The PDK used here is IHP SG13G2 with a modified .lib file: the timing, capacitance and power values were changed, while the .lef, .gds and wire RC files are unchanged. All results below are for the modified .lib, and differ from what the original PDK gives.

**src/rtl/seq_normalizer_if.sv**
```systemverilog
// Valid/ready operand and result bundle for the left-shift normalizer.
// The master side feeds operands and accepts results; the slave side is the normalizer.
interface seq_normalizer_if #(
    parameter int DATA_WIDTH = 32,
    parameter int EXP_WIDTH  = 8,
    parameter int CNT_W      = $clog2(DATA_WIDTH + 1)
);
    logic                  in_valid;
    logic                  in_ready;
    logic [DATA_WIDTH-1:0] data_in;
    logic [EXP_WIDTH-1:0]  exp_in;
    logic                  out_valid;
    logic                  out_ready;
    logic [DATA_WIDTH-1:0] data_out;
    logic [EXP_WIDTH-1:0]  exp_out;
    logic [CNT_W-1:0]      shift_cnt;
    logic                  zero;
    logic                  denorm;

    modport master (
        output in_valid, data_in, exp_in, out_ready,
        input  in_ready, out_valid, data_out, exp_out, shift_cnt, zero, denorm
    );

    modport slave (
        input  in_valid, data_in, exp_in, out_ready,
        output in_ready, out_valid, data_out, exp_out, shift_cnt, zero, denorm
    );
endinterface

```
**src/rtl/seq_normalizer.sv**
```systemverilog
// Iterative left-shift normalizer: shifts the mantissa up until its MSB is set or the
// exponent bottoms out at 1, one shift action per cycle, one operand in flight.
module seq_normalizer #(
    parameter int DATA_WIDTH = 32,
    parameter int EXP_WIDTH  = 8,
    parameter int STEP       = 1,
    localparam int CNT_W     = $clog2(DATA_WIDTH + 1)
) (
    input logic              clk,
    input logic              rst_n,
    seq_normalizer_if.slave  bus
);
    generate
        if (DATA_WIDTH < 4 || !(STEP == 1 || STEP == 2 || STEP == 4) || STEP >= DATA_WIDTH) begin : g_bad_cfg
            $error("seq_normalizer: illegal DATA_WIDTH/STEP combination");
        end
    endgenerate

    localparam int                   MSB    = DATA_WIDTH - 1;
    localparam logic [EXP_WIDTH-1:0] STEP_E = EXP_WIDTH'(STEP);
    localparam logic [EXP_WIDTH-1:0] ONE_E  = EXP_WIDTH'(1);
    localparam logic [CNT_W-1:0]     STEP_C = CNT_W'(STEP);
    localparam logic [CNT_W-1:0]     ONE_C  = CNT_W'(1);

    typedef enum logic [1:0] {IDLE, SHIFT, DONE} state_t;

    state_t                state, state_d;
    logic [DATA_WIDTH-1:0] m, m_d;
    logic [EXP_WIDTH-1:0]  e, e_d;
    logic [CNT_W-1:0]      cnt, cnt_d;
    logic                  ld;
    logic [EXP_WIDTH-1:0]  exp_o_d;
    logic                  zero_d, denorm_d;
    logic                  top_zero;

    assign top_zero      = (m[MSB -: STEP] == '0);
    assign bus.in_ready  = (state == IDLE);
    assign bus.out_valid = (state == DONE);

    always_ff @(posedge clk or negedge rst_n) begin
        if (!rst_n) begin
            state <= IDLE;
            m     <= '0;
            e     <= '0;
            cnt   <= '0;
        end else begin
            state <= state_d;
            m     <= m_d;
            e     <= e_d;
            cnt   <= cnt_d;
        end
    end

    // Result registers load once on entry to DONE and then hold, even past the handshake.
    always_ff @(posedge clk or negedge rst_n) begin
        if (!rst_n) begin
            bus.data_out  <= '0;
            bus.exp_out   <= '0;
            bus.shift_cnt <= '0;
            bus.zero      <= 1'b0;
            bus.denorm    <= 1'b0;
        end else if (ld) begin
            bus.data_out  <= m;
            bus.exp_out   <= exp_o_d;
            bus.shift_cnt <= cnt;
            bus.zero      <= zero_d;
            bus.denorm    <= denorm_d;
        end
    end

    always_comb begin
        state_d  = state;
        m_d      = m;
        e_d      = e;
        cnt_d    = cnt;
        ld       = 1'b0;
        exp_o_d  = e;
        zero_d   = 1'b0;
        denorm_d = 1'b0;
        case (state)
            IDLE: begin
                if (bus.in_valid) begin
                    m_d     = bus.data_in;
                    e_d     = bus.exp_in;
                    cnt_d   = '0;
                    state_d = SHIFT;
                end
            end
            SHIFT: begin
                if (m == '0) begin
                    ld      = 1'b1;
                    zero_d  = 1'b1;
                    exp_o_d = '0;
                    state_d = DONE;
                end else if (e == '0) begin
                    ld       = 1'b1;
                    denorm_d = 1'b1;
                    state_d  = DONE;
                end else if (STEP > 1 && top_zero && e > STEP_E) begin
                    // Coarse step only while the exponent can absorb it without dropping below 1.
                    m_d   = m << STEP;
                    e_d   = e - STEP_E;
                    cnt_d = cnt + STEP_C;
                end else if (!m[MSB] && e > ONE_E) begin
                    m_d   = m << 1;
                    e_d   = e - ONE_E;
                    cnt_d = cnt + ONE_C;
                end else begin
                    ld       = 1'b1;
                    denorm_d = ~m[MSB];
                    state_d  = DONE;
                end
            end
            DONE: begin
                if (bus.out_ready) state_d = IDLE;
            end
            default: state_d = IDLE;
        endcase
    end
endmodule

```
**src/flat_wrapper.sv**
```systemverilog
// flat-port wrapper written by rule: the top's interface ports become plain ports
module seq_normalizer_flat 
#(
    parameter int DATA_WIDTH = 32,
    parameter int EXP_WIDTH  = 8,
    parameter int STEP       = 1,
    localparam int CNT_W     = $clog2(DATA_WIDTH + 1)
)
  (clk, rst_n, bus_in_valid, bus_data_in, bus_exp_in, bus_out_ready, bus_in_ready, bus_out_valid, bus_data_out, bus_exp_out, bus_shift_cnt, bus_zero, bus_denorm);
  seq_normalizer_if #(.DATA_WIDTH(DATA_WIDTH), .EXP_WIDTH(EXP_WIDTH)) bus_i ();
  input logic clk;
  input logic rst_n;
  input wire logic [$bits(bus_i.in_valid)-1:0] bus_in_valid;
  input wire logic [$bits(bus_i.data_in)-1:0] bus_data_in;
  input wire logic [$bits(bus_i.exp_in)-1:0] bus_exp_in;
  input wire logic [$bits(bus_i.out_ready)-1:0] bus_out_ready;
  output wire logic [$bits(bus_i.in_ready)-1:0] bus_in_ready;
  output wire logic [$bits(bus_i.out_valid)-1:0] bus_out_valid;
  output wire logic [$bits(bus_i.data_out)-1:0] bus_data_out;
  output wire logic [$bits(bus_i.exp_out)-1:0] bus_exp_out;
  output wire logic [$bits(bus_i.shift_cnt)-1:0] bus_shift_cnt;
  output wire logic [$bits(bus_i.zero)-1:0] bus_zero;
  output wire logic [$bits(bus_i.denorm)-1:0] bus_denorm;
  assign bus_i.in_valid = bus_in_valid;
  assign bus_i.data_in = bus_data_in;
  assign bus_i.exp_in = bus_exp_in;
  assign bus_i.out_ready = bus_out_ready;
  assign bus_in_ready = bus_i.in_ready;
  assign bus_out_valid = bus_i.out_valid;
  assign bus_data_out = bus_i.data_out;
  assign bus_exp_out = bus_i.exp_out;
  assign bus_shift_cnt = bus_i.shift_cnt;
  assign bus_zero = bus_i.zero;
  assign bus_denorm = bus_i.denorm;
  seq_normalizer #(.DATA_WIDTH(DATA_WIDTH), .EXP_WIDTH(EXP_WIDTH), .STEP(STEP)) u_core (.clk(clk), .rst_n(rst_n), .bus(bus_i));
endmodule
```
**config.mk**
```make
export PLATFORM = ihp-sg13g2
export DESIGN_NAME = seq_normalizer_flat
export DESIGN_NICKNAME = d
export VERILOG_FILES = /design/src/rtl/seq_normalizer_if.sv /design/src/rtl/seq_normalizer.sv /design/src/flat_wrapper.sv
export SDC_FILE = /design/constraint.sdc
export NUM_CORES = 1
export LEC_CHECK = 0
export ABC_AREA = 1
export BUFFER_PORTS_ARGS = -buffer_cell sg13g2_buf_2
export CAP_MARGIN = 20
export CORE_AREA = 22 22 165 168
export DETAILED_ROUTE_END_ITERATION = 6
export DIE_AREA = 0 0 187 190
export GPL_TIMING_DRIVEN = 0
export LIB_FILES = /design/modified/sg13g2_stdcell_typ_1p20V_25C.lib
export PLACE_DENSITY_LB_ADDON = 0.3
export SETUP_SLACK_MARGIN = 0.3
export SLEW_MARGIN = 0
export SYNTH_ARGS = -nofsm -noshare
export SYNTH_HDL_FRONTEND = slang
export SYNTH_SLANG_ARGS = --single-unit
```
**constraint.sdc**
```tcl
create_clock -name clk -period 0.8 [get_ports clk]
set_input_delay 0.04 -clock clk [delete_from_list [all_inputs] [get_ports clk]]
set_output_delay 0.04 -clock clk [all_outputs]
set_load 0.005 [all_outputs]
```
**ihp-sg13g2_excerpts/config.mk**
```make
# Some lines of ihp-sg13g2/config.mk
# The design's config.mk overrides what is set with ?=.
export DONT_USE_CELLS += \
sg13g2_lgcp_1 \
sg13g2_sighold \
sg13g2_slgcp_1 \
sg13g2_dfrbp_2
export IO_PLACER_V ?= Metal2
export IO_PLACER_H ?= Metal3
export MIN_ROUTING_LAYER    ?= Metal2
export MAX_ROUTING_LAYER    ?= Metal5
```
**ihp-sg13g2_excerpts/tech.lef**
```lef
# Some lines of ihp-sg13g2/lef/sg13g2_tech.lef
LAYER Metal2
  TYPE ROUTING ;
  DIRECTION VERTICAL ;
  PITCH 0.48 ;
  WIDTH 0.20 ;
END Metal2
LAYER Metal3
  TYPE ROUTING ;
  DIRECTION HORIZONTAL ;
  PITCH 0.42 ;
  WIDTH 0.20 ;
END Metal3
LAYER Metal4
  TYPE ROUTING ;
  DIRECTION VERTICAL ;
  PITCH 0.48 ;
  WIDTH 0.20 ;
END Metal4
LAYER Metal5
  TYPE ROUTING ;
  DIRECTION HORIZONTAL ;
  PITCH 0.42 ;
  WIDTH 0.20 ;
END Metal5
# Some lines of ihp-sg13g2/lef/sg13g2_stdcell.lef
SITE CoreSite
  CLASS CORE ;
  SIZE 0.48 BY 3.78 ;
END CoreSite
```
**ihp-sg13g2_excerpts/setRC.tcl**
```tcl
# Some lines of ihp-sg13g2/setRC.tcl
# kohm/um and pF/um, for estimates until the routed wires are extracted.
set_layer_rc -layer Metal2 -resistance 2.53519E-03 -capacitance 1.69121E-04
set_layer_rc -layer Metal3 -resistance 1.54329E-03 -capacitance 1.82832E-04
set_layer_rc -layer Metal4 -resistance 6.31424E-04 -capacitance 1.66454E-04
set_layer_rc -layer Metal5 -resistance 6.84051E-04 -capacitance 8.57431E-05
set_wire_rc -signal -resistance 2.07259E-03 -capacitance 1.73072E-04
set_wire_rc -clock -resistance 2.48603E-03 -capacitance 1.44812E-04
```
**ihp-sg13g2_excerpts/modified/cells.lib**
```liberty
/* modified .lib (not the original values) */
/* Excerpt of the modified library that the flow read. It holds, for a selection of cell families,
   the type with the most total area after synthesis (run 1). Some cells of the worst setup path
   after layout (run 1) are included. Some of that path's arcs have their delay table, with only the
   index points near the path's slews and loads. Of an arc's conditions, only those that set its
   delay on the path are kept. Further tables are examples, with their first few index points only.
   Other cells, attributes and tables are omitted. */
/* /design/modified/sg13g2_stdcell_typ_1p20V_25C.lib (modified) */
library (sg13g2_stdcell_typ_1p20V_25C) {
  delay_model : table_lookup;
  capacitive_load_unit (1,pf);
  leakage_power_unit : "1pW";
  time_unit : "1ns";
  voltage_unit : "1V";
  nom_voltage : 1.2;
  power_lut_template (POWER_7x7ds1) {
    variable_1 : input_transition_time;
    variable_2 : total_output_net_capacitance;
  }
  lu_table_template (TIMING_DELAY_7x7ds1) {
    variable_1 : input_net_transition;
    variable_2 : total_output_net_capacitance;
  }
  power_lut_template (passive_POWER_7x1ds1) {
    variable_1 : input_transition_time;
  }
  cell (sg13g2_a21oi_1) {
    area : 9.072;
    cell_leakage_power : 151.11;
    pin (Y) {
      direction : "output";
      function : "!((A1*A2)+B1)";
    }
    pin (A1) {
      direction : "input";
      capacitance : 0.00301392;
    }
    pin (A2) {
      direction : "input";
      capacitance : 0.00304949;
    }
    pin (B1) {
      direction : "input";
      capacitance : 0.00287829;
    }
  }
  cell (sg13g2_a21oi_2) {
    area : 14.5152;
    pin (Y) {
      direction : "output";
      function : "!((A1*A2)+B1)";
      timing () {
        related_pin : "A1";
        timing_sense : negative_unate;
        timing_type : combinational;
        cell_rise (TIMING_DELAY_7x7ds1) {
          index_1 ("0.0186, 0.0966");
          index_2 ("0.001, 0.0468, 0.078");
          values ( \
            "0.0490926, 0.205298, 0.309352", \
            "0.0773926, 0.242527, 0.34711" \
          );
        }
      }
    }
    pin (A1) {
      direction : "input";
      capacitance : 0.00581304;
    }
    pin (A2) {
      direction : "input";
      capacitance : 0.00608028;
    }
    pin (B1) {
      direction : "input";
      capacitance : 0.00564011;
    }
  }
  cell (sg13g2_and2_1) {
    area : 9.072;
    cell_leakage_power : 213.296;
    pin (X) {
      direction : "output";
      function : "(A*B)";
      timing () {
        related_pin : "A";
        timing_sense : positive_unate;
        timing_type : combinational;
        cell_rise (TIMING_DELAY_7x7ds1) {
          index_1 ("0.0186, 0.0966, 0.174");
          index_2 ("0.001, 0.0234, 0.039");
          values ( \
            "0.0404415, 0.0824, 0.109059", \
            "0.0600772, 0.102629, 0.129242", \
            "0.0729627, 0.116019, 0.142769" \
          );
        }
      }
    }
    pin (A) {
      direction : "input";
      capacitance : 0.00231373;
    }
    pin (B) {
      direction : "input";
      capacitance : 0.00230787;
    }
  }
  cell (sg13g2_buf_1) {
    area : 7.2576;
    pin (X) {
      direction : "output";
      function : "A";
      timing () {
        related_pin : "A";
        timing_sense : positive_unate;
        timing_type : combinational;
        cell_fall (TIMING_DELAY_7x7ds1) {
          index_1 ("0.0186, 0.0966");
          index_2 ("0.001, 0.0234");
          values ( \
            "0.0374158, 0.0766026", \
            "0.0606917, 0.100917" \
          );
        }
      }
    }
    pin (A) {
      direction : "input";
      capacitance : 0.00203705;
    }
  }
  cell (sg13g2_buf_16) {
    area : 45.36;
    cell_leakage_power : 1233;
    pin (X) {
      direction : "output";
      function : "A";
    }
    pin (A) {
      direction : "input";
      capacitance : 0.0153449;
    }
  }
  cell (sg13g2_dfrbpq_1) {
    area : 48.9888;
    cell_leakage_power : 724.933;
    pin (Q) {
      direction : "output";
      function : "IQ";
    }
    pin (CLK) {
      direction : "input";
      capacitance : 0.00290816;
      internal_power () {
        rise_power (passive_POWER_7x1ds1) {
          index_1 ("0.0186, 0.0966, 0.174");
          values ( \
            "0.0148027, 0.0142851, 0.0143204" \
          );
        }
      }
    }
    pin (D) {
      direction : "input";
      capacitance : 0.0014906;
    }
    pin (RESET_B) {
      direction : "input";
      capacitance : 0.00534099;
    }
    ff (IQ,IQN) {
      clear : "RESET_B'";
      clocked_on : "CLK";
      next_state : "D";
    }
  }
  cell (sg13g2_dfrbpq_2) {
    area : 50.8032;
    pin (Q) {
      direction : "output";
      function : "IQ";
      timing () {
        related_pin : "CLK";
        timing_sense : non_unate;
        timing_type : rising_edge;
        cell_rise (TIMING_DELAY_7x7ds1) {
          index_1 ("0.0186, 0.0966");
          index_2 ("0.001, 0.0468");
          values ( \
            "0.117235, 0.167471", \
            "0.14352, 0.193749" \
          );
        }
      }
    }
    pin (CLK) {
      direction : "input";
      capacitance : 0.00291801;
    }
    pin (D) {
      direction : "input";
      capacitance : 0.00149444;
    }
    pin (RESET_B) {
      direction : "input";
      capacitance : 0.00538726;
    }
    ff (IQ,IQN) {
      clear : "RESET_B'";
      clocked_on : "CLK";
      next_state : "D";
    }
  }
  cell (sg13g2_inv_1) {
    area : 5.4432;
    cell_leakage_power : 78.754;
    pin (Y) {
      direction : "output";
      function : "!(A)";
    }
    pin (A) {
      direction : "input";
      capacitance : 0.00301082;
    }
  }
  cell (sg13g2_inv_2) {
    area : 7.2576;
    pin (Y) {
      direction : "output";
      function : "!(A)";
      timing () {
        related_pin : "A";
        timing_sense : negative_unate;
        timing_type : combinational;
        cell_fall (TIMING_DELAY_7x7ds1) {
          index_1 ("0.0186, 0.0966");
          index_2 ("0.001, 0.0468");
          values ( \
            "0.0107277, 0.0444335", \
            "0.0212152, 0.0726944" \
          );
        }
      }
    }
    pin (A) {
      direction : "input";
      capacitance : 0.00595862;
    }
  }
  cell (sg13g2_nand2_1) {
    area : 7.2576;
    cell_leakage_power : 127.556;
    pin (Y) {
      direction : "output";
      function : "!(A*B)";
      timing () {
        related_pin : "A";
        timing_sense : negative_unate;
        timing_type : combinational;
        cell_rise (TIMING_DELAY_7x7ds1) {
          index_1 ("0.0186, 0.0966");
          index_2 ("0.001, 0.0234, 0.039");
          values ( \
            "0.022718, 0.0868603, 0.130096", \
            "0.0437056, 0.129513, 0.174291" \
          );
        }
      }
      internal_power () {
        related_pin : "B";
        rise_power (POWER_7x7ds1) {
          index_1 ("0.0186, 0.0966, 0.174");
          index_2 ("0.001, 0.0234, 0.039");
          values ( \
            "0.00180306, 0.00193944, 0.00191662", \
            "0.00166205, 0.00181361, 0.00181841", \
            "0.00176959, 0.00175661, 0.00179091" \
          );
        }
      }
    }
    pin (A) {
      direction : "input";
      capacitance : 0.00285707;
    }
    pin (B) {
      direction : "input";
      capacitance : 0.00294834;
    }
  }
  cell (sg13g2_nor2_1) {
    area : 7.2576;
    cell_leakage_power : 155.896;
    pin (Y) {
      direction : "output";
      function : "!(A+B)";
      timing () {
        related_pin : "A";
        timing_sense : negative_unate;
        timing_type : combinational;
        cell_rise (TIMING_DELAY_7x7ds1) {
          index_1 ("0.0186, 0.0966, 0.174");
          index_2 ("0.001, 0.0234");
          values ( \
            "0.0461427, 0.190209", \
            "0.0721717, 0.224444", \
            "0.0863148, 0.254316" \
          );
        }
      }
    }
    pin (A) {
      direction : "input";
      capacitance : 0.00325353;
    }
    pin (B) {
      direction : "input";
      capacitance : 0.00312339;
    }
  }
  cell (sg13g2_o21ai_1) {
    area : 9.072;
    cell_leakage_power : 140.57;
    pin (Y) {
      direction : "output";
      function : "!((A1+A2)*B1)";
      timing () {
        related_pin : "B1";
        timing_sense : negative_unate;
        timing_type : combinational;
        when : "(!A1 * A2)";
        cell_fall (TIMING_DELAY_7x7ds1) {
          index_1 ("0.0186, 0.0966");
          index_2 ("0.001, 0.0234, 0.039");
          values ( \
            "0.02351, 0.0965742, 0.146057", \
            "0.0395154, 0.126977, 0.177205" \
          );
        }
      }
      internal_power () {
        related_pin : "B1";
        rise_power (POWER_7x7ds1) {
          index_1 ("0.0186, 0.0966");
          index_2 ("0.001, 0.0234");
          values ( \
            "0.00243386, 0.00317192", \
            "0.00221345, 0.00283272" \
          );
        }
      }
    }
    pin (A1) {
      direction : "input";
      capacitance : 0.0028321;
    }
    pin (A2) {
      direction : "input";
      capacitance : 0.0028061;
    }
    pin (B1) {
      direction : "input";
      capacitance : 0.00269609;
    }
  }
  cell (sg13g2_or2_1) {
    area : 9.072;
    cell_leakage_power : 106.852;
    pin (X) {
      direction : "output";
      function : "(A+B)";
      timing () {
        related_pin : "A";
        timing_sense : positive_unate;
        timing_type : combinational;
        cell_rise (TIMING_DELAY_7x7ds1) {
          index_1 ("0.0186, 0.0966");
          index_2 ("0.001, 0.0234");
          values ( \
            "0.0467844, 0.101543", \
            "0.0776302, 0.132823" \
          );
        }
      }
    }
    pin (A) {
      direction : "input";
      capacitance : 0.00301187;
    }
    pin (B) {
      direction : "input";
      capacitance : 0.00280249;
    }
  }
  cell (sg13g2_xnor2_1) {
    area : 14.5152;
    cell_leakage_power : 282.412;
    pin (Y) {
      direction : "output";
      function : "!(A^B)";
      timing () {
        related_pin : "A";
        timing_sense : non_unate;
        timing_type : combinational;
        cell_rise (TIMING_DELAY_7x7ds1) {
          index_1 ("0.0186, 0.0966, 0.174");
          index_2 ("0.001, 0.0234");
          values ( \
            "0.0576599, 0.1976", \
            "0.0868541, 0.231698", \
            "0.10499, 0.261149" \
          );
        }
      }
    }
    pin (A) {
      direction : "input";
      capacitance : 0.00668993;
    }
    pin (B) {
      direction : "input";
      capacitance : 0.00605509;
    }
  }
}
```
The following results are with the modified .lib, not the original.
# After elaboration in Yosys (flattened, before gate mapping)
# Index checks and enable logic that the tools add are counted.
[classes]
n_bitwise = 1
n_mux = 33
n_addsub = 2
order_cmp = 1
eq_ne = 8
reduce_logical = 8
[ops]
columns = ["cell", "count"]
rows = [
  ["two-way mux 32 bit", 4],
  ["one-hot mux 32 bit (2 select lines)", 1],
  ["two-way mux 8 bit", 6],
  ["zero test 32 bit", 1],
  ["two-way mux 6 bit", 4],
  ["one-hot mux 8 bit (2 select lines)", 1],
  ["one-hot mux 6 bit (2 select lines)", 1],
  ["two-way mux 1 bit", 10],
  ["two-way mux 2 bit", 5],
  ["> comparator 8 x 1 -> 1 bit (second input constant)", 1],
  ["zero test 8 bit", 1],
  ["inequality test 2 bit (second input constant)", 4],
  ["subtractor 8 x 1 -> 8 bit (second input constant)", 1],
  ["adder 6 x 1 -> 6 bit (second input constant)", 1],
  ["one-hot mux 2 bit (3 select lines)", 1],
  ["AND reduction 5 bit", 1],
  ["inequality test 4 x 2 -> 1 bit (second input constant)", 1],
  ["AND reduction 3 bit", 1],
  ["== test 2 x 1 -> 1 bit (second input constant)", 1],
  ["== test 2 bit (second input constant)", 1],
  ["zero test 2 bit", 1],
  ["inequality test 2 x 1 -> 1 bit (second input constant)", 1],
  ["nonzero test 2 bit", 1],
  ["logical AND 1 bit", 1],
  ["2 further kinds", 2],
]
[totals]
elab_cells = 62
output_inout_bits = 50
ff_bits = 96

# Depth between registers and ports, before layout
# Gate-level depths: netlist (run 1).
[depth]
ltp_word = 6
ltp_mapped = 12
depth_no_buf = 10

# Worst setup path before layout (run 1)
# No wires, ideal clock.
[synth_path]
kind = "reg2reg"
start = "reg u_core.e[0]"
end = "reg u_core.bus.data_out[10] (netlist name)"
setup_time_ns = 0.083
period_less_slack_ns = 0.843
arrival_ns = 0.760
stages_incl_launch_ff = 13
path_slack_ns = -0.043
path_cell_list = "dfrbpq_1 > nor2_2 > and2_1 > buf_8 > nand2_2 > and3_1 > buf_4 > and2_1 > nor2_2 > buf_8 > buf_16 > buf_16 > o21ai_1"
[synth_between]
elab_chain_cells = 6
word_cells_on_any_way = 7
cone_classes = "order compare: 1; mux: 4; reduce/logical: 2"
[synth_lines]
columns = ["item", "line_no", "rtl"]
rows = [
  ["from (decl)", "seq_normalizer.sv:29", "logic [EXP_WIDTH-1:0] e, e_d;"],
  ["from (signal assigned)", "seq_normalizer.sv:44", "e <= '0;"],
  ["from (signal assigned)", "seq_normalizer.sv:49", "e <= e_d;"],
  ["> comparator 8 x 1 -> 1 bit", "seq_normalizer.sv:104", "end else if (!m[MSB] && e > ONE_E) begin"],
  ["logical AND 1 bit", "seq_normalizer.sv:104", ""],
  ["two-way mux 1 bit", "seq_normalizer.sv:104", ""],
  ["two-way mux 1 bit *", "seq_normalizer.sv:95", "end else if (e == '0) begin"],
  ["two-way mux 1 bit *", "seq_normalizer.sv:90", "if (m == '0) begin"],
  ["two-way mux 1 bit *", "seq_normalizer.sv:80", "case (state)"],
]
# Mark *: on every way between the ends. The rest lies on a longest branch, timed or not.
# A chain may end at the register's enable or synchronous reset.

# Worst setup path in the final report (run 1)
[layout_path]
start = "reg u_core.e[4]"
end = "reg u_core.e[5]"
[layout_between]
elab_chain_cells = 5
word_cells_on_any_way = 11
cone_classes = "add/sub: 1; order compare: 1; eq/ne: 2; mux: 4; reduce/logical: 3"
[layout_lines]
columns = ["item", "line_no", "rtl"]
rows = [
  ["subtractor 8 x 1 -> 8 bit", "seq_normalizer.sv:106", "e_d = e - ONE_E;"],
  ["two-way mux 8 bit", "seq_normalizer.sv:104", ""],
  ["two-way mux 8 bit", "seq_normalizer.sv:95", ""],
  ["two-way mux 8 bit", "seq_normalizer.sv:90", ""],
  ["one-hot mux 8 bit (2 select lines)", "seq_normalizer.sv:80", ""],
]
# Several ways; a longest one is shown, not always the timed one. The select of a mux whose other input is x is not followed.

# Cells and area after synthesis (run 1), for the excerpt's cell types
[synth_cell_usage]
columns = ["cell_type", "count", "total_area_um2"]
rows = [
  ["dfrbpq_1", 96, 4702.9],
  ["o21ai_1", 186, 1687.4],
  ["nand2_1", 91, 660.4],
  ["inv_1", 106, 577.0],
  ["and2_1", 25, 226.8],
  ["buf_16", 5, 226.8],
  ["nor2_1", 24, 174.2],
  ["buf_1", 14, 101.6],
  ["xnor2_1", 2, 29.0],
  ["a21oi_1", 2, 18.1],
  ["inv_2", 2, 14.5],
  ["or2_1", 1, 9.1],
  ["other types (10)", 37, 531.6],
  ["total", 591, 8959.5],
]

# Slew, load and delay along the final worst setup path (run 1)
# Extracted parasitics: loads include the wires, and delays are computed at the effective capacitance, not at the whole load.
[layout_path_start]
kind = "reg2reg"
launch_clk_at_ns = 0.1916
[layout_path_arcs]
columns = ["cell_type", "pins", "edge_in_out", "wire_delay_in_ns", "input_transition_ns", "fanout", "load_pF", "arc_delay_ns"]
rows = [
  ["dfrbpq_2", "CLK to Q", "rise to rise", 0.0000, 0.0192, 2, 0.0167, 0.1345],
  ["inv_2", "A to Y", "rise to fall", 0.0004, 0.0327, 2, 0.0108, 0.0205],
  ["buf_1", "A to X", "fall to fall", 0.0001, 0.0150, 1, 0.0036, 0.0409],
  ["buf_2", "A to X", "fall to fall", 0.0000, 0.0151, 1, 0.0081, 0.0489],
  ["buf_2", "A to X", "fall to fall", 0.0001, 0.0178, 1, 0.0108, 0.0524],
  ["buf_2", "A to X", "fall to fall", 0.0002, 0.0205, 1, 0.0054, 0.0482],
  ["buf_1", "A to X", "fall to fall", 0.0001, 0.0155, 1, 0.0028, 0.0396],
  ["buf_1", "A to X", "fall to fall", 0.0000, 0.0134, 1, 0.0035, 0.0402],
  ["buf_1", "A to X", "fall to fall", 0.0000, 0.0147, 1, 0.0041, 0.0417],
  ["buf_1", "A to X", "fall to fall", 0.0000, 0.0160, 1, 0.0039, 0.0416],
  ["buf_1", "A to X", "fall to fall", 0.0000, 0.0156, 1, 0.0039, 0.0416],
  ["buf_1", "A to X", "fall to fall", 0.0000, 0.0156, 1, 0.0038, 0.0413],
  ["buf_1", "A to X", "fall to fall", 0.0000, 0.0153, 1, 0.0042, 0.0421],
  ["buf_1", "A to X", "fall to fall", 0.0001, 0.0163, 1, 0.0038, 0.0417],
  ["buf_2", "A to X", "fall to fall", 0.0000, 0.0155, 2, 0.0165, 0.0569],
  ["a21oi_2", "A1 to Y", "fall to rise", 0.0004, 0.0263, 1, 0.0071, 0.0728],
  ["o21ai_1", "A1 to Y", "rise to fall", 0.0001, 0.0629, 1, 0.0040, 0.0576],
  ["inv_1", "A to Y", "fall to rise", 0.0000, 0.0359, 1, 0.0049, 0.0229],
  ["o21ai_1", "B1 to Y", "rise to fall", 0.0000, 0.0188, 1, 0.0058, 0.0392],
  ["o21ai_1", "B1 to Y", "fall to rise", 0.0001, 0.0504, 1, 0.0043, 0.0374],
]
[layout_capture]
arrival_ns = 1.1554
t_required_ns = 0.9051
path_slack_ns = -0.2503

The following results are with the modified .lib, not the original.
==> results of run 1 <==
sequential cells by signal (all words and copies together) (netlist names):
| signal | flops |
|---|---|
| u_core.bus.exp_out | 8 |
| u_core.bus.denorm | 1 |
| u_core.bus.shift_cnt | 6 |
| u_core.e | 8 |
| u_core.m | 32 |
| u_core.bus.zero | 1 |
| u_core.state | 2 |
| u_core.bus.data_out | 32 |
| u_core.cnt | 6 |
cells in the final DEF, fill, tap and decap left out:
cell type      netlist  layout
a21oi_1              2       1
a21oi_2              0       1
and2_1              25      25
and3_1               3       3
and4_1               1       1
buf_1               14      91
buf_16               5      49
buf_2                3     106
buf_4                6       7
buf_8                9      23
dfrbpq_1            96      82
dfrbpq_2             0      14
dlygate4sd3_1        0       1
inv_1              106      93
inv_2                2      12
inv_4                0       3
nand2_1             91      70
nand2_2              5      26
nand2b_1             3       3
nand3_1              1       1
nor2_1              24      13
nor2_2               4      15
nor3_1               2       2
o21ai_1            186     186
or2_1                1       1
xnor2_1              2       2
cell families (layout without fill, tap and decap cells):
| kind of cell | Yosys count | after routing | synth area share, % |
|---|---|---|---|
| buf+inv | 145 | 385 | 13.9 |
| compound gates | 188 | 188 | 19.0 |
| simple gates | 160 | 160 | 14.2 |
| xor+xnor | 2 | 2 | 0.324 |
| flops | 96 | 96 | 52.5 |
worst max-delay path, cell delays in order, from the launching register on:
cell      delay [ps]
dfrbpq_2         130
inv_2             20
buf_1             40
buf_2             50
buf_2             50
buf_2             50
buf_1             40
buf_1             40
buf_1             40
buf_1             40
buf_1             40
buf_1             40
buf_1             40
buf_1             40
buf_2             60
a21oi_2           70
o21ai_1           60
inv_1             20
o21ai_1           40
o21ai_1           40
where the power goes:
group | switching (W) | internal (W) | total (W)
combinational | 0.00513 | 0.00780 | 0.0129
clock | 0.00150 | 0.00340 | 0.00491
sequential | 0.000820 | 0.0125 | 0.0133
stage by stage:
stage          setup TNS (ps)  util [%]  setup slack [ps]
2_1_floorplan           -1050         -             -24.7
3_3_place_gp           -32370      48.4              -263
4_1_cts                -12450      61.1              -170
5_1_grt                -21300      63.4              -335
3_5_place_dp           -39680      50.1              -573
6_report               -15250      63.4              -250
final cells by class:
cell class / instances / share of cell area [%]
Timing Repair Buffer: 208 / 21.2
Buffer: 37 / 6.91
Clock buffer: 32 / 6.61
Multi-Input combinational cell: 350 / 24.1
Inverter: 108 / 4.82
Sequential cell: 96 / 36.4
repair_timing:
| action | CTS | global route |
|---|---|---|
| endpoints found under the hold margin | 0 | 1 |
| setup buffers | 47 | 17 |
| setup endpoints to repair | 98 | 122 |
| pin swaps | 28 | 27 |
| hold buffers | 0 | 1 |
| gates resized for setup | 154 | 40 |
per-layer routing:
metal / global-route usage, % / vias up
Metal3: 13.0 / 148
Metal1: - / 2416
Metal2: 20.9 / 2128
Metal5: 0 / -
Metal4: 0.0754 / 2
worst max-delay path by stage:
stage / startpoint / endpoint / slack (ps) / depth (start not counted)
CTS: u_core.e[4] / u_core.cnt[1] / -170 / 14
global route: u_core.e[4] / u_core.e[5] / -330 / 19
floorplan: u_core.e[1] / u_core.bus.data_out[10] / -20 / 12
finish: u_core.e[4] / u_core.e[5] / -250 / 19
detailed placement: u_core.e[1] / u_core.bus.exp_out[4] / -570 / 14
global placement: rst_n / u_core.bus.data_out[26] / -260 / 1
==> flow_summary.toml, run 1 <==
[run_status]
status = "complete, but fails checks"
violations = "max-fanout violations, negative setup slack"

[global_route]
grt.overflow.total = 0
grt_pass1_wl_um = 32500
grt_pass1_vias = 4766
grt_use_total_pct = 8.28
grt_max_degree = 17
grt_antenna_before_repair = 0

[finish]
drive_gt1_share_pct = 30.8
regArea_sq_um = 4730
nets = 862
stdcell_area_sq_um = 13000
nFillCells = 1024
multi_input_area_sq_um = 3130
fin_cells = 831
num_antenna_cells = 0
area_growth_pct = 45.0

[yosys]
synthCells = 591
synth_area_per_cell_sq_um = 15.2
yosys.cell_count.top_type = "o21ai_1"
synth_area_leaders = "dfrbpq_1, o21ai_1, nand2_1"
ys_types = 22
synth.top_cell.area_share_pct = 52.5
syn-num-nets = 635
syn_area_sq_um = 8960
synthFlopType = "dfrbpq_1"
synth_warnings = 1
ys_seq_area_share_pct = 52.5
yosysTopAreaCell = "dfrbpq_1"
netlist_top_cells_count = "o21ai_1, inv_1, dfrbpq_1, nand2_1, and2_1"
synth_seq_cells = 96

[sta]
holdWs_ps = 18.9
drv_fanout = 1
min_period_over_period_pct = 131
worst_slack_ps = -250
min_period_ps = 1050
tightest_slew_ps = 222
fmax_ghz = 0.952
relSlewSlack_pct = 91.1
setup_viol = 95
grt_setup_unrepaired = "yes"
final_hold_viol_count = 0
slew_viol_final = 0
fin_skew_ps = 3.86

[cts]
clk_pin_slew_ps = 20
h-tree-depth = 4
cts.sinks = 96
root_buffer = "buf_8"
cts_made_buffers = 17
cts_tree = "built"
clockBufferDepth = 2
clk_latency_ps = 190

[floorplanning]
die_y_um = 190
pin_count = 94
die-area_sq_um = 35500
row_count = 38
start_util_pct = 43.8
core-area_sq_um = 20500
taps = 0
die_x_um = 187

[critical_path]
cp_data_required_time_ps = 910
r2r_start = "u_core.e[4]"
start_kind = "register"
crit_path_max_fanout = 2
worstReg2RegEnd = "u_core.e[5]"
path_class = "reg -> reg"
cp-end-kind = "register"
rrSetupSlack_ps = -250
cp.arrival_ps = 1160
ff2ff_path_depth = 19

[detailed_routing]
ant_nets = 0
dr.pass1.iters = 4
dr_wl_metal3_um = 9500
wl_metal2_um = 11900
post_drt_wl_per_cell_um = 26.7
drt_iter0_drc = 278
drt_wl_total_um = 22200
avgViaCountPerCell = 5.65
vias = 4694
drc_errors = 0
metal4WireLength_um = 837
topRoutingLayerUsed = "Metal5"

[place]
io_buffers = 93
dpl_cell_area_sq_um = 10300
gp_congestion = 0.522
dp.cells = 734
hpwlAfterDp_um = 15800

[power_and_ir_drop]
power-per-cell-area_nw_per_um2 = 2400
power_leakage_nw = 836
vdd_drop_max_v = 0.0302
power.total_w = 0.0311

[worst_hold_path]
worstHoldPathCells = 4
holdPathEnd = "u_core.m[0]"
min-delay-start = "bus_in_valid"
holdCritPathClass = "in -> reg"

[run]
drv_cap = 0
Note: power is estimated with default switching activity, not from simulation.
==> run 2: changes to the inputs <==
--- a/config.mk
+++ b/config.mk
@@ -13,9 +13,10 @@
 export DIE_AREA = 0 0 187 190
 export GPL_TIMING_DRIVEN = 0
 export LIB_FILES = /design/modified/sg13g2_stdcell_typ_1p20V_25C.lib
+export MAX_ROUTING_LAYER = Metal4
 export PLACE_DENSITY_LB_ADDON = 0.3
 export SETUP_SLACK_MARGIN = 0.3
-export SLEW_MARGIN = 0
+export SLEW_MARGIN = 10
 export SYNTH_ARGS = -nofsm -noshare
 export SYNTH_HDL_FRONTEND = slang
 export SYNTH_SLANG_ARGS = --single-unit
The following results are with the modified .lib, not the original.
==> run 2 against run 1 <==
The flow still finishes with violations (max-fanout violations, negative setup slack). Clock power is essentially flat. Global-route usage is 3.2 points higher. Worst setup slack gained 8.5 ps. Critical endpoint unchanged.
==> flow_summary.toml, run 2 (synthesis results as in run 1) <==
[run_status]
status = "complete, but fails checks"
violations = "max-fanout violations, negative setup slack"

[power_and_ir_drop]
p_comb_share_pct = 41.5
power-per-cell-area_nw_per_um2 = 2400
vdd_drop_max_v = 0.0300
p_int_w = 0.0237
power_leakage_nw = 836
switching_share_pct = 23.9
clockPowerShare_pct = 15.7
seq_power_share_pct = 42.7
power.total_w = 0.0311
power_switching_w = 0.00743

[detailed_routing]
vias = 4672
dr.pass1.iters = 5
avgViaCountPerCell = 5.62
drc_errors = 0
post_drt_wl_per_cell_um = 26.8
drt_iter0_drc = 235
drt_wl_total_um = 22300
ant_nets = 0

[critical_path]
r2r_start = "u_core.e[4]"
start_kind = "register"
path_class = "reg -> reg"
rrSetupSlack_ps = -240
cp_data_required_time_ps = 900
ff2ff_path_depth = 19
cp-end-kind = "register"
worstReg2RegEnd = "u_core.e[5]"
cp.arrival_ps = 1150
crit_path_max_fanout = 2

[sta]
holdWs_ps = 19.0
worst_slack_ps = -242
fmax_ghz = 0.960
slew_viol_final = 0
drv_fanout = 1
setup_viol = 95
grt_setup_unrepaired = "yes"
min_period_ps = 1040
min_period_over_period_pct = 130
fin_skew_ps = 3.73
tightest_slew_ps = 231
final_hold_viol_count = 0
relSlewSlack_pct = 90.8

[cts]
cts_tree = "built"
cts.sinks = 96
root_buffer = "buf_8"
cts_made_buffers = 17
h-tree-depth = 4
clk_pin_slew_ps = 20
clockBufferDepth = 2
clk_latency_ps = 190

[global_route]
grt_use_total_pct = 11.4
grt_pass1_wl_um = 32700
grt_pass1_vias = 4795
grt.overflow.total = 0
grt_antenna_before_repair = 0
grt_max_degree = 17

[place]
io_buffers = 93
hpwlAfterDp_um = 15800
gp_congestion = 0.648
dpl_cell_area_sq_um = 10300

[finish]
area_growth_pct = 45.0
stdcell_area_sq_um = 13000
final_util_pct = 63.4
nets = 862
final_common_cell = "o21ai_1"
nFillCells = 1024
drive_gt1_share_pct = 30.8
num_antenna_cells = 0
reg_top3 = "u_core.bus.data_out x32, u_core.m x32"
layout_common_cells = "o21ai_1, buf_2, inv_1"

[floorplanning]
taps = 0
die_x_um = 187
core-area_sq_um = 20500
die-area_sq_um = 35500
start_util_pct = 43.8
row_count = 38
die_y_um = 190
pin_count = 94

[worst_hold_path]
worstHoldPathCells = 4
min-delay-start = "bus_in_valid"
holdPathEnd = "u_core.m[0]"
holdCritPathClass = "in -> reg"

[run]
drv_cap = 0
[run 2: cell counts in the layout (fill, tap and decap cells not counted)]
No cell type changed its count.
[run 2: final cells by class]
cell class	count	area, sq um	area share (%)
inverters	108	626	4.82
repair buffers	208	2750	21.2
flip-flops and latches	96	4730	36.4
multi-input cells	350	3130	24.1
plain buffers	37	898	6.91
clock buffers	32	858	6.61
[run 2: timing repair]
item | in CTS | in global routing
hold endpoints to repair | 0 | 1
hold buffers | 0 | 1
pin swaps | 28 | 27
setup buffers | 47 | 17
resized for setup | 154 | 40
endpoints found under the setup margin | 98 | 122
[run 2: how the worst max path moves through the flow]
stage,slack [ps],from,to
finish,-240,u_core.e[4],u_core.e[5]
global route,-340,u_core.e[4],u_core.e[5]
CTS,-170,u_core.e[4],u_core.cnt[1]
detailed placement,-570,u_core.e[1],u_core.bus.exp_out[4]
global placement,-260,rst_n,u_core.bus.data_out[26]
floorplan,-20,u_core.e[1],u_core.bus.data_out[10]
[run 2: power by group through the flow]
stage          combinational, W  sequential (W)  clock, W
2_1_floorplan           0.00545          0.0130         0
3_3_place_gp            0.00751          0.0131         0
3_5_place_dp            0.00818          0.0132         0
4_1_cts                  0.0117          0.0133   0.00495
5_1_grt                  0.0139          0.0134   0.00513
6_report                 0.0129          0.0133   0.00490
[run 2: routing by layer]
metal | vias up | global-route usage (%) | wire (um)
Metal4 | 0 | 0.0754 | 808
Metal1 | 2412 | - | -
Metal3 | 139 | 13.0 | 9520
Metal2 | 2121 | 20.9 | 11900
Metal5 | - | - | 0
[run 2: critical path, cell delays in order, from the launching register on]
cell and delay, ps:
dfrbpq_2 130, inv_2 20, buf_1 40, buf_2 50, buf_2 50, buf_2 50, buf_1 40, buf_1 40
buf_1 40, buf_1 40, buf_1 40, buf_1 40, buf_1 40, buf_1 40, buf_2 60, a21oi_2 70
o21ai_1 60, inv_1 20, o21ai_1 40, o21ai_1 40
[run 2: through the flow]
stage | instances | setup TNS [ps] | setup slack (ps)
after global placement | 684 | -32370 | -263
after global routing | 831 | -21360 | -338
final | 831 | -14910 | -242
after floorplan | 591 | -1050 | -24.7
after detailed placement | 734 | -39680 | -573
after CTS | 813 | -12450 | -170
==> run 3: changes to the inputs <==
--- a/config.mk
+++ b/config.mk
@@ -14,7 +14,7 @@
 export GPL_TIMING_DRIVEN = 0
 export LIB_FILES = /design/modified/sg13g2_stdcell_typ_1p20V_25C.lib
 export MAX_ROUTING_LAYER = Metal4
-export PLACE_DENSITY_LB_ADDON = 0.3
+export PLACE_DENSITY = 0.79
 export SETUP_SLACK_MARGIN = 0.3
 export SLEW_MARGIN = 10
 export SYNTH_ARGS = -nofsm -noshare
The following results are with the modified .lib, not the original.
==> run 3 against run 2 <==
The run still ends with max-fanout violations, negative setup slack unresolved. Wire length increased by 7.6%. Power increased by 1.4%. Non-clock buffer count increased by 8. Largest cell class unchanged.
==> flow_summary.toml, run 3 (synthesis results as in run 1) <==
[run_status]
status = "complete, but fails checks"
violations = "max-fanout violations, negative setup slack"

[global_route]
grt_pass1_wl_um = 34200
grt_pass1_vias = 4840
grt_antenna_before_repair = 0
grt.overflow.total = 0
grt_max_degree = 17
grt_use_total_pct = 11.9

[sta]
fin_skew_ps = 3.24
min_period_over_period_pct = 134
worst_slack_ps = -273
grt_setup_unrepaired = "yes"
min_period_ps = 1070
fmax_ghz = 0.932
relSlewSlack_pct = 89.3
tightest_slew_ps = 269
holdWs_ps = 19.8
slew_viol_final = 0
setup_viol = 95
final_hold_viol_count = 0
drv_fanout = 1

[floorplanning]
core-area_sq_um = 20500
die_y_um = 190
row_count = 38
start_util_pct = 43.8
die-area_sq_um = 35500
die_x_um = 187
pin_count = 94
taps = 0

[power_and_ir_drop]
switching_share_pct = 24.6
seq_power_share_pct = 41.8
vdd_drop_max_v = 0.0258
power-per-cell-area_nw_per_um2 = 2430
power_switching_w = 0.00775
p_int_w = 0.0238
p_comb_share_pct = 42.5
power_leakage_nw = 849
clockPowerShare_pct = 15.7

[detailed_routing]
ant_nets = 0
wl_metal2_um = 12300
drt_iter0_drc = 420
post_drt_wl_per_cell_um = 28.6
drt_wl_total_um = 24000
dr_wl_metal3_um = 9910
dr.pass1.iters = 5
drc_errors = 0
vias = 5014
metal4WireLength_um = 1720
avgViaCountPerCell = 5.98

[critical_path]
cp.arrival_ps = 1180
cpMostUsedCell = "buf_16"
critPathTopFamily = "simple AND/OR/NAND/NOR gates"
worst-path-stages = 14
slowest_delay_ps = 130
start_kind = "register"
path_class = "reg -> reg"
slowest_stage = "dfrbpq_2"
cp_data_required_time_ps = 900
crit_path_max_fanout = 8
cp-end-kind = "register"
rrSetupSlack_ps = -270
cp_num_buf_inv = 7
ff2ff_path_depth = 14
path_cells = "inv_2, nand2_2, nor2_2, nand2_2, and3_1, buf_8, buf_1, and3_1, buf_8, buf_16, buf_16, buf_16, o21ai_1, o21ai_1"

[cts]
h-tree-depth = 4
clk_pin_slew_ps = 20
cts_made_buffers = 17
cts_tree = "built"
clockBufferDepth = 2
clk_latency_ps = 190
root_buffer = "buf_8"
cts.sinks = 96

[worst_hold_path]
holdCritPathClass = "in -> reg"
worstHoldPathCells = 4

[finish]
num_antenna_cells = 0
reg_top3 = "u_core.bus.data_out x32, u_core.m x32"
nFillCells = 973
area_growth_pct = 45.0
drive_gt1_share_pct = 29.0
nets = 870
layout_common_cells = "o21ai_1, buf_2, inv_1"
final_common_cell = "o21ai_1"

[run]
drv_cap = 0

[place]
io_buffers = 93
pre_cts_slack_ps = -580
hpwlAfterDp_um = 15600
gp_congestion = 0.625
==> run 3: cell count changes in the layout (fill, tap and decap cells not counted), sizes merged <==
cell,delta
dlygate4sd3,-1
buf,+9
==> run 3: metrics by stage <==
stage          utilization, %  cells  TNS, ps  area (sq um)  power, W
3_5_place_dp             50.2    736   -41410         10300    0.0214
3_3_place_gp             48.4    684   -32130          9900    0.0207
4_1_cts                  60.7    824   -12890         12400    0.0296
6_report                 63.4    839   -19390         13000    0.0316
2_1_floorplan               -    591    -1050          9060    0.0185
5_1_grt                  63.4    839   -23800         13000    0.0328
==> run 3: worst paths after layout <==
path | startpoint | endpoint
max in group asynchronous | rst_n | u_core.bus.data_out[25]
min | bus_data_in[0] | u_core.m[0]
max reg2reg | u_core.e[7] | u_core.cnt[4]
max | u_core.e[7] | u_core.cnt[4]
min reg2reg | u_core.bus.data_out[7] | u_core.bus.data_out[7]
min in group asynchronous | rst_n | u_core.m[18]
==> run 3: layout make-up <==
class / count / area [sq um] / area share, %
plain buffers: 37 / 887 / 6.83
inverters: 108 / 602 / 4.64
repair buffers: 216 / 2820 / 21.7
flip-flops and latches: 96 / 4720 / 36.3
multi-input cells: 350 / 3100 / 23.9
clock buffers: 32 / 858 / 6.61
==> run 3: routing by layer <==
layer / up-vias / track usage (%) / part of all wire, %
Metal1: 2420 / - / -
Metal2: 2318 / 22.0 / 51
Metal3: 276 / 12.9 / 41
Metal4: 0 / 0.553 / 7.2
Metal5: - / - / 0
==> run 3: power groups by stage <==
stage | Combinational, W | Clock [W] | Sequential (W)
finish | 0.0134 | 0.00495 | 0.0132
global route | 0.0143 | 0.00518 | 0.0133
CTS | 0.0115 | 0.00494 | 0.0131
detailed placement | 0.00818 | 0 | 0.0132
global placement | 0.00755 | 0 | 0.0131
floorplan | 0.00545 | 0 | 0.0130
==> run 3: worst reg2reg max path, stage delays in order (launching register included) <==
cell and delay, ps:
dfrbpq_2 130, inv_2 30, nand2_2 50, nor2_2 110
nand2_2 70, and3_1 60, buf_8 50, buf_1 40
and3_1 60, buf_8 50, buf_16 60, buf_16 50
buf_16 50, o21ai_1 100, o21ai_1 60
==> run 3: repair_timing <==
item	in CTS	in global routing
hold buffers	0	0
gates resized for setup	122	58
pin swaps	24	19
setup buffers	56	15
gates cloned	0	0
setup endpoints to repair	106	102
